<file path="config.mk">
export PLATFORM = ihp-sg13g2
export DESIGN_NAME = point_halve_flat
export DESIGN_NICKNAME = d
export VERILOG_FILES = /design/src/rtl/ecc_gf11_pkg.sv /design/src/rtl/point_halve_if.sv /design/src/rtl/gf11_mod.sv /design/src/rtl/point_halve.sv /design/src/flat_wrapper.sv
export SDC_FILE = /design/constraint.sdc
export NUM_CORES = 1
export LEC_CHECK = 0
export BUFFER_PORTS_ARGS = -buffer_cell sg13g2_buf_2
export CORE_MARGIN = 20
export CORE_UTILIZATION = 45
export CTS_CLUSTER_SIZE = 6
export DETAILED_ROUTE_END_ITERATION = 10
export SYNTH_ARGS = -nofsm -noshare
export SYNTH_HDL_FRONTEND = slang
export SYNTH_SLANG_ARGS = --single-unit
</file>
<file path="constraint.sdc">
create_clock -name clk -period 6.88 [get_ports clk]
set_clock_uncertainty 0.1 [all_clocks]
set_input_delay 1.032 -clock clk [delete_from_list [all_inputs] [get_ports clk]]
set_output_delay 1.032 -clock clk [all_outputs]
set_load 0.02 [all_outputs]
</file>
<file path="src/rtl/ecc_gf11_pkg.sv">
// rtl/ecc_gf11_pkg.sv - GF(11) constants, coordinate type, inverse table and point_halve states
package ecc_gf11_pkg;
    localparam int unsigned P = 11;
    localparam int unsigned A = 1;
    localparam int unsigned B = 6;

    typedef logic [3:0] coord_t;

    typedef enum logic [1:0] {
        IDLE,
        EVAL,
        CMP,
        DONE
    } state_t;

    // Entry i holds inv(i); index 10 is leftmost, inv(0)=0 by convention.
    localparam logic [10:0][3:0] INV_LUT = {
        4'd10, 4'd5, 4'd7, 4'd8, 4'd2, 4'd9, 4'd3, 4'd4, 4'd6, 4'd1, 4'd0
    };

    function automatic coord_t gf11_inv(input coord_t v);
        return (v > 4'd10) ? 4'd0 : INV_LUT[v];
    endfunction
endpackage

</file>
<file path="src/rtl/point_halve_if.sv">
// rtl/point_halve_if.sv - request/result bundle for the point halving engine
interface point_halve_if;
    logic              start;
    logic signed [8:0] q_x;
    logic signed [8:0] q_y;
    logic              busy;
    logic              done;
    logic              found;
    logic              invalid;
    logic signed [8:0] half_x;
    logic signed [8:0] half_y;

    modport master (
        output start, q_x, q_y,
        input  busy, done, found, invalid, half_x, half_y
    );

    modport slave (
        input  start, q_x, q_y,
        output busy, done, found, invalid, half_x, half_y
    );
endinterface

</file>
<file path="src/rtl/gf11_mod.sv">
// rtl/gf11_mod.sv - combinational reduction of a 12-bit unsigned value into 0..10
module gf11_mod
    import ecc_gf11_pkg::*;
(
    input  logic [11:0] a,
    output coord_t      r
);
    assign r = coord_t'(a % 12'(P));
endmodule

</file>
<file path="src/rtl/point_halve.sv">
// rtl/point_halve.sv - finds P with 2P = Q by scanning all GF(11) candidates through the doubling formula
// POINT_HALVE_EARLY_EXIT_EN: finish right after the first match instead of scanning all 121 candidates.
module point_halve
    import ecc_gf11_pkg::*;
(
    input  logic         clk,
    input  logic         rst_n,
    point_halve_if.slave bus
);
    state_t state, state_nxt;
    coord_t cx, cy, qx, qy, lam, hx, hy;
    logic   ok, found, invalid;
    logic   accept, q_bad, last, match;

    coord_t cx_sq, tan_num, two_cy, lam_d, y_sq, rhs, x3, y3;
    logic   ok_d;

    assign q_bad  = bus.q_x[8] || (bus.q_x[7:0] > 8'd10) || bus.q_y[8] || (bus.q_y[7:0] > 8'd10);
    assign accept = bus.start && ((state == IDLE) || (state == DONE));
    assign last   = (cx == 4'd10) && (cy == 4'd10);

    // EVAL side: slope numerator/denominator and curve membership of (cx, cy)
    gf11_mod u_cx_sq  (.a(12'(cx) * 12'(cx)),                      .r(cx_sq));
    gf11_mod u_tan    (.a(12'd3 * 12'(cx_sq) + 12'(A)),            .r(tan_num));
    gf11_mod u_two_cy (.a(12'(cy) * 12'd2),                        .r(two_cy));
    gf11_mod u_lam    (.a(12'(tan_num) * 12'(gf11_inv(two_cy))),   .r(lam_d));
    gf11_mod u_y_sq   (.a(12'(cy) * 12'(cy)),                      .r(y_sq));
    gf11_mod u_rhs    (.a(12'(cx_sq) * 12'(cx) + 12'(cx) + 12'(B)), .r(rhs));

    assign ok_d = (y_sq == rhs) && (cy != 4'd0);

    // CMP side: subtractions are biased by P so the 12-bit operands never wrap
    gf11_mod u_x3 (.a(12'(lam) * 12'(lam) + 12'(2 * P) - 12'(cx) * 12'd2), .r(x3));
    gf11_mod u_y3 (.a(12'(lam) * (12'(cx) + 12'(P) - 12'(x3)) + 12'(P) - 12'(cy)), .r(y3));

    assign match = ok && (x3 == qx) && (y3 == qy);

    always_ff @(posedge clk or negedge rst_n) begin
        if (!rst_n) state <= IDLE;
        else        state <= state_nxt;
    end

    always_comb begin
        state_nxt = state;
        case (state)
            IDLE: if (accept) state_nxt = q_bad ? DONE : EVAL;
            EVAL: state_nxt = CMP;
            CMP: begin
`ifdef POINT_HALVE_EARLY_EXIT_EN
                state_nxt = (match || last) ? DONE : EVAL;
`else
                state_nxt = last ? DONE : EVAL;
`endif
            end
            DONE: state_nxt = accept ? (q_bad ? DONE : EVAL) : IDLE;
            default: state_nxt = IDLE;
        endcase
    end

    always_ff @(posedge clk or negedge rst_n) begin
        if (!rst_n) begin
            qx      <= '0;
            qy      <= '0;
            cx      <= '0;
            cy      <= '0;
            lam     <= '0;
            ok      <= 1'b0;
            hx      <= '0;
            hy      <= '0;
            found   <= 1'b0;
            invalid <= 1'b0;
        end else if (accept) begin
            qx      <= coord_t'(bus.q_x[3:0]);
            qy      <= coord_t'(bus.q_y[3:0]);
            cx      <= '0;
            cy      <= '0;
            hx      <= '0;
            hy      <= '0;
            found   <= 1'b0;
            invalid <= q_bad;
        end else if (state == EVAL) begin
            lam <= lam_d;
            ok  <= ok_d;
        end else if (state == CMP) begin
            // Only the lowest-index match is reported
            if (match && !found) begin
                hx    <= cx;
                hy    <= cy;
                found <= 1'b1;
            end
            if (cy == 4'd10) begin
                cy <= '0;
                cx <= cx + 4'd1;
            end else begin
                cy <= cy + 4'd1;
            end
        end
    end

    assign bus.busy    = (state == EVAL) || (state == CMP);
    assign bus.done    = (state == DONE);
    assign bus.found   = found;
    assign bus.invalid = invalid;
    assign bus.half_x  = {5'd0, hx};
    assign bus.half_y  = {5'd0, hy};
endmodule

</file>
<file path="src/flat_wrapper.sv">
// flat-port wrapper written by rule: the top's interface ports become plain ports
module point_halve_flat import ecc_gf11_pkg::*;
  (clk, rst_n, bus_start, bus_q_x, bus_q_y, bus_busy, bus_done, bus_found, bus_invalid, bus_half_x, bus_half_y);
  point_halve_if bus_i ();
  input  logic clk;
  input  logic rst_n;
  input wire logic [$bits(bus_i.start)-1:0] bus_start;
  input wire logic [$bits(bus_i.q_x)-1:0] bus_q_x;
  input wire logic [$bits(bus_i.q_y)-1:0] bus_q_y;
  output wire logic [$bits(bus_i.busy)-1:0] bus_busy;
  output wire logic [$bits(bus_i.done)-1:0] bus_done;
  output wire logic [$bits(bus_i.found)-1:0] bus_found;
  output wire logic [$bits(bus_i.invalid)-1:0] bus_invalid;
  output wire logic [$bits(bus_i.half_x)-1:0] bus_half_x;
  output wire logic [$bits(bus_i.half_y)-1:0] bus_half_y;
  assign bus_i.start = bus_start;
  assign bus_i.q_x = bus_q_x;
  assign bus_i.q_y = bus_q_y;
  assign bus_busy = bus_i.busy;
  assign bus_done = bus_i.done;
  assign bus_found = bus_i.found;
  assign bus_invalid = bus_i.invalid;
  assign bus_half_x = bus_i.half_x;
  assign bus_half_y = bus_i.half_y;
  point_halve u_core (.clk(clk), .rst_n(rst_n), .bus(bus_i));
endmodule
</file>
Yosys cells after proc, flatten, opt, wreduce, memory -nomap -nowiden:

Memories as Yosys holds them, arrays and structs flattened.
Cells that the tools add are included.

* bits in registers: 33
* bits in read-only memories: 64
* bits of input ports: 21
* output and inout port bits: 22
* logic and storage cells: 101
* memories: 1

Memory list
* (name not given): depth 16, width 4, rd ports 1, clocked after Yosys merged registers in 0, wr ports 0, line ecc_gf11_pkg.sv:22 `return (v > 4'd10) ? 4'd0 : INV_LUT[v];`

* add/subtract/negate cells: 11
* $mul: 7
* divide/modulo/power cells: 8
* $lt $le $gt $ge: 4
* equal/unequal tests: 10
* muxes and demuxes: 27
* bitwise logic cells: 1
* reductions and logical operators: 21

Operator list (number)
* 2-to-1 mux 4 bit: 18
* modulo 12 x 4 -> 12 bit (second input constant): 4
* multiplier 4 x 4 -> 8 bit: 5
* modulo 8 x 4 -> 12 bit (second input constant): 3
* subtractor 12 x 4 -> 12 bit: 2
* greater-than comparator 8 x 4 -> 1 bit (second input constant): 2
* adder 12 x 3 -> 12 bit (second input constant): 1
* adder 12 x 4 -> 12 bit (second input constant): 1
* equality test 4 bit: 3
* modulo 5 x 4 -> 12 bit (second input constant): 1
* multiplier 4 x 12 -> 12 bit: 1
* subtractor 12 x 5 -> 12 bit: 1
* adder 8 x 4 -> 9 bit: 1
* adder 8 x 5 -> 9 bit (second input constant): 1
* adder 4 x 1 -> 4 bit (second input constant): 2
* equality test 4 bit (second input constant): 2
* 2-to-1 mux 2 bit: 4
* one-hot mux 2 bit (4 select lines): 1
* adder 6 x 1 -> 7 bit (second input constant): 1
* logical AND 1 bit: 6
* multiplier 2 x 4 -> 6 bit (first input constant): 1
* AND reduction 3 bit: 2
* nonzero test 2 bit: 3
* adder 4 x 4 -> 5 bit (second input constant): 1
* 12 further kinds: 22

Logic depth before layout (Yosys ltp):

* depth after elaboration: 16
* depth in mapped cells: 50
* mapped depth without buffers: 32

Cells and area by module:

Synthesis repeated with hierarchy kept, for this count alone.

* cell total of the unflattened synthesis: 3541
* area total of the unflattened synthesis: 38290.0 um^2

By module, submodules not included
* gf11_mod: times used 8, cells an instance 333, area each 3557.4 um^2, seq. area each 0.0 um^2
* point_halve: times used 1, cells an instance 877, area each 9830.9 um^2, seq. area each 1616.6 um^2

Worst setup path after synthesis:

OpenSTA, ideal clock, no wires.

* path type: reg-to-reg
* start: register u_core.lam[1]
* end: register u_core.hx[1]
* setup time: 0.118 ns
* arrival time: 5.341 ns
* required time: 6.662 ns
* setup slack: 1.321 ns
* cell stages (with the launch flop): 47
* buffers on the path: 14
* clock period less this slack: 5.559 ns
* cell sequence: dfrbpq_1 > buf_8 > or2_1 > buf_2 > o21ai_1 > a221oi_1 > buf_2 > nand2_1 > buf_4 > xnor2_1 > a221oi_1 > a21oi_1 > or3_1 > buf_2 > mux2_1 > buf_4 > o21ai_1 > buf_2 > [... 11 more ...] > a21o_1 > buf_2 > nand3_1 > buf_2 > and2_1 > buf_1 > o21ai_1 > a21o_1 > buf_1 > a221oi_1 > or3_1 > or4_1 > and2_1 > o21ai_1 > xor2_1 > nand4_1 > buf_4 > mux2_1

* cells in the longest elaborated chain, start to end: 14
* elaborated cells between the ends (all ways): 16
* classes of those cells: add/sub (5); mul (2); div (2); eq/ne (2); reduce/logical (5)

RTL lines
* from (decl): line point_halve.sv:11 `coord_t cx, cy, qx, qy, lam, hx, hy;`
* from (signal assigned): line point_halve.sv:82 `lam <= lam_d;`
* multiplier 4 x 4 -> 8 bit: line point_halve.sv:33 `gf11_mod u_x3 (.a(12'(lam) * 12'(lam) + 12'(2 * P) - 12'(cx) * 12'd2), .r(x3));`
* adder 8 x 5 -> 9 bit: line point_halve.sv:33
* subtractor 12 x 5 -> 12 bit: line point_halve.sv:33
* modulo 12 x 4 -> 12 bit: line gf11_mod.sv:8 `assign r = coord_t'(a % 12'(P));`
* subtractor 12 x 4 -> 12 bit: line point_halve.sv:34 `gf11_mod u_y3 (.a(12'(lam) * (12'(cx) + 12'(P) - 12'(x3)) + 12'(P) - 12'(cy)), .r(y3));`
* multiplier 4 x 12 -> 12 bit: line point_halve.sv:34
* adder 12 x 4 -> 12 bit: line point_halve.sv:34
* subtractor 12 x 4 -> 12 bit: line point_halve.sv:34
* modulo 12 x 4 -> 12 bit: line gf11_mod.sv:8
* equality test 4 bit: line point_halve.sv:36 `assign match = ok && (x3 == qx) && (y3 == qy);`
* logical AND 1 bit (*): line point_halve.sv:36
* logical AND 1 bit (*): line point_halve.sv:86 `if (match && !found) begin`
* nonzero test 2 bit (no line) (*)
* AND reduction 3 bit (no line) (*)
* to (signal assigned): line point_halve.sv:68 `hx <= '0;`
* to (signal assigned): line point_halve.sv:77 `hx <= '0;`
* to (signal assigned): line point_halve.sv:87 `hx <= cx;`
* to (decl): line point_halve.sv:11

Every way passes the cells marked *; elsewhere a longest branch is shown, timed or not.
A chain may end at the register's enable or synchronous reset.

Worst setup path in the final report:

* start: register u_core.cx[2]
* end: register u_core.hx[1]

* cells in the longest elaborated chain, start to end: 12
* elaborated cells between the ends (all ways): 15
* classes of those cells: add/sub (5); mul (1); div (2); eq/ne (2); reduce/logical (5)

RTL lines
* from (decl): line point_halve.sv:11
* from (signal assigned): line point_halve.sv:93 `cx <= cx + 4'd1;`
* subtractor 12 x 5 -> 12 bit: line point_halve.sv:33
* modulo 12 x 4 -> 12 bit: line gf11_mod.sv:8
* subtractor 12 x 4 -> 12 bit: line point_halve.sv:34
* multiplier 4 x 12 -> 12 bit: line point_halve.sv:34
* adder 12 x 4 -> 12 bit: line point_halve.sv:34
* subtractor 12 x 4 -> 12 bit: line point_halve.sv:34
* modulo 12 x 4 -> 12 bit: line gf11_mod.sv:8
* equality test 4 bit: line point_halve.sv:36
* logical AND 1 bit (*): line point_halve.sv:36
* logical AND 1 bit (*): line point_halve.sv:86
* nonzero test 2 bit (no line) (*)
* AND reduction 3 bit (no line) (*)

Marks and branches as above.

==> impl_metrics.tcl <==
set metrics [dict create \
    grt_max_degree 9 \
    finalNetCount 1350 \
    firstDrtPassIters 5 \
    drv_fanout 0 \
    synth_top_area_share_pct 11.9 \
    drc 0 \
    grt_usage_pct 8.94 \
    cp_slowest_cell "dfrbpq_1" \
    grt_pass1_vias 8443 \
    cts_hold_buf 0 \
    status "finished, final reports clean" \
    final_cell_area_sq_um 14500 \
    place_hpwl_um 25000 \
    grt_pass1_wl_um 50300 \
    io_pins 43 \
    ys_top_cells_by_count "125 x nand2_1, 119 x o21ai_1, 100 x nor2_1, 99 x a21oi_1, 73 x buf_1" \
    ys_top_cells_by_area "dfrbpq_1 12%, o21ai_1 8.0%, nand2_1 6.7%" \
    synth_flop_cell "dfrbpq_1" \
    clk_path_buf_depth 2 \
    endpoint_kind "flip-flop" \
    cpPeakStageDelay_ps 300 \
    ys_seq_area_share_pct 11.9 \
    setup_violations 0 \
    hold_viol 0 \
    grt_antenna_before_repair 0 \
    clock-root-buffer "buf_8" \
    numCtsBuffers 9 \
    wl_per_cell_um 24.4 \
    cp.required_ps 6830 \
    ys_warn_count 1 \
    drt_iter0_drc 692 \
    insertion_delay_ps 170 \
    cts_tree "done" \
    synth_cells 1207 \
    cp.arrival_ps 6600 \
    clk_pin_slew_ps 30 \
    htreeDepth 3 \
    via_count 9277 \
    tightest_slew_ps 426 \
    viasPerCell 6.95 \
    cap_violations 0 \
    dpl_cell_area_sq_um 13400 \
    yosysMostFrequentCell "nand2_1" \
    fmax_mhz 150 \
    slew_headroom_pct 83.0 \
    area_growth_syn_to_layout_pct 7.14 \
    start_util_pct 45.9 \
    fp.dieArea_sq_um 45600 \
    fin_crit_sh_pct 96.6 \
    yosysUniqueCellTypes 40 \
    ant_nets 0 \
    hold_class "reg2reg" \
    place_congestion 0.568 \
    routed_wl_um 32500 \
    fp.dieH_um 213 \
    num_rows 45 \
    critPathMostFrequentCell "o21ai_1" \
    post-synth-top-area-cell "dfrbpq_1" \
    n_antenna_cell 0 \
    syn_avg_cell_area_sq_um 11.2 \
    worst-setup-path-type "reg2reg" \
    core_area_sq_um 29500 \
    path_max_fanout 8 \
    drv_slew 0 \
    ys_seq_elements 33 \
    taps 0 \
    gr-total-overflow 0 \
    die_x_um 213 \
    layout-drive-gt1-share_pct 10.3 \
    cp-start-kind "flip-flop" \
    layout_min_cycle_time_ps 6650 \
    syn_area_sq_um 13500 \
    cts_sinks 33 \
    nFillCells 1836 \
    portBuffers 32 \
]
==> cell families (layout without fill, tap and decap cells) <==
family | count (synthesis) | after routing | share of synthesized area [%]
AND/OR/NAND/NOR | 537 | 537 | 36.2
buffers and inverters | 174 | 292 | 11.6
flip-flops | 33 | 33 | 11.9
AO/OA/AOI/OAI | 360 | 360 | 28.2
other | 1 | 10 | 0.0536
multiplexers | 36 | 36 | 4.97
XOR/XNOR | 66 | 66 | 7.08
==> critical path: cells and delay by family, from the launching register on <==
family / cells / cell delay [ps]
AOI/OAI and AO/OA: 16 / 2530
and+or+nand+nor: 12 / 1740
buffers and inverters: 9 / 1230
muxes: 2 / 350
DFF: 1 / 300
xor gates and xnor gates: 2 / 260
==> stage by stage <==
stage	setup slack (ps)	utilization, %	hold WS, ps	TNS [ps]	std cells
after floorplan	1320	-	191	0	1216
after global placement	-65.3	45.4	199	-449	1227
after detailed placement	-68.6	45.4	206	-424	1227
after CTS	6.50	46.5	214	0	1252
after global routing	-198	49.2	229	-1480	1334
final	233	49.2	212	0	1334
==> per-layer routing <==
layer,global-route usage [%],vias up,wire [um]
Metal3,14.6,439,14600
Metal2,21.9,4275,15700
Metal4,0.108,6,2150
Metal1,-,4557,-
Metal5,0,-,48
==> path summary, 6_finish.rpt <==
| check | startpoint | end | slack, ps | cells past startpoint |
|---|---|---|---|---|
| hold reg to reg | u_core.ok | u_core.ok | 210 | 1 |
| setup reg to reg | u_core.cx[2] | u_core.hx[1] | 230 | 41 |
| max in group asynchronous | rst_n | u_core.cx[3] | 5130 | 3 |
| setup / recovery | u_core.cx[2] | u_core.hx[1] | 230 | 41 |
| hold / removal | u_core.ok | u_core.ok | 210 | 1 |
| min in group asynchronous | rst_n | u_core.hy[2] | 980 | 1 |
==> layout make-up <==
class,count,area (sq um),area share [%]
Multi-Input combinational cell,999,10500,72.1
Inverter,43,245,1.69
Sequential cell,33,1620,11.1
Tie cell,10,72.6,0.500
Clock buffer,9,212,1.46
Timing Repair Buffer,233,1860,12.8
Clock inverter,7,38.1,0.263
==> state kept, by name, indices dropped and copies added (netlist names) <==
signal	count
u_core.bus.found	1
u_core.bus.invalid	1
u_core.cx	4
u_core.cy	4
u_core.hx	4
u_core.hy	4
u_core.lam	4
u_core.ok	1
u_core.qx	4
u_core.qy	4
u_core.state	2
==> layout by cell type (no fill, tap or decap), drive strengths merged <==
| master | instances |
|---|---|
| and4 | 11 |
| a22oi | 40 |
| nor3 | 49 |
| xor2 | 8 |
| nor4 | 27 |
| or4 | 7 |
| nand3 | 49 |
| tielo | 10 |
| and2 | 44 |
| xnor2 | 58 |
| nor2 | 102 |
| nand2b | 32 |
| mux2 | 35 |
| nor2b | 13 |
| or3 | 14 |
| buf | 242 |
| nand2 | 126 |
| o21ai | 119 |
| a21o | 43 |
| or2 | 17 |
| a221oi | 47 |
| dfrbpq | 33 |
| nand4 | 28 |
| nand3b | 6 |
| inv | 50 |
| and3 | 12 |
| mux4 | 1 |
| a21oi | 111 |
==> what timing repair did <==
item / CTS / global route
resized for setup: 1 / 41
setup endpoints to repair: 8 / 9
pin swaps: 4 / 44
setup buffers: 9 / 82
Power is left out: the tool's default activity adds up to more than one toggle a clock period on the data nets, which glitch-free logic cannot reach.
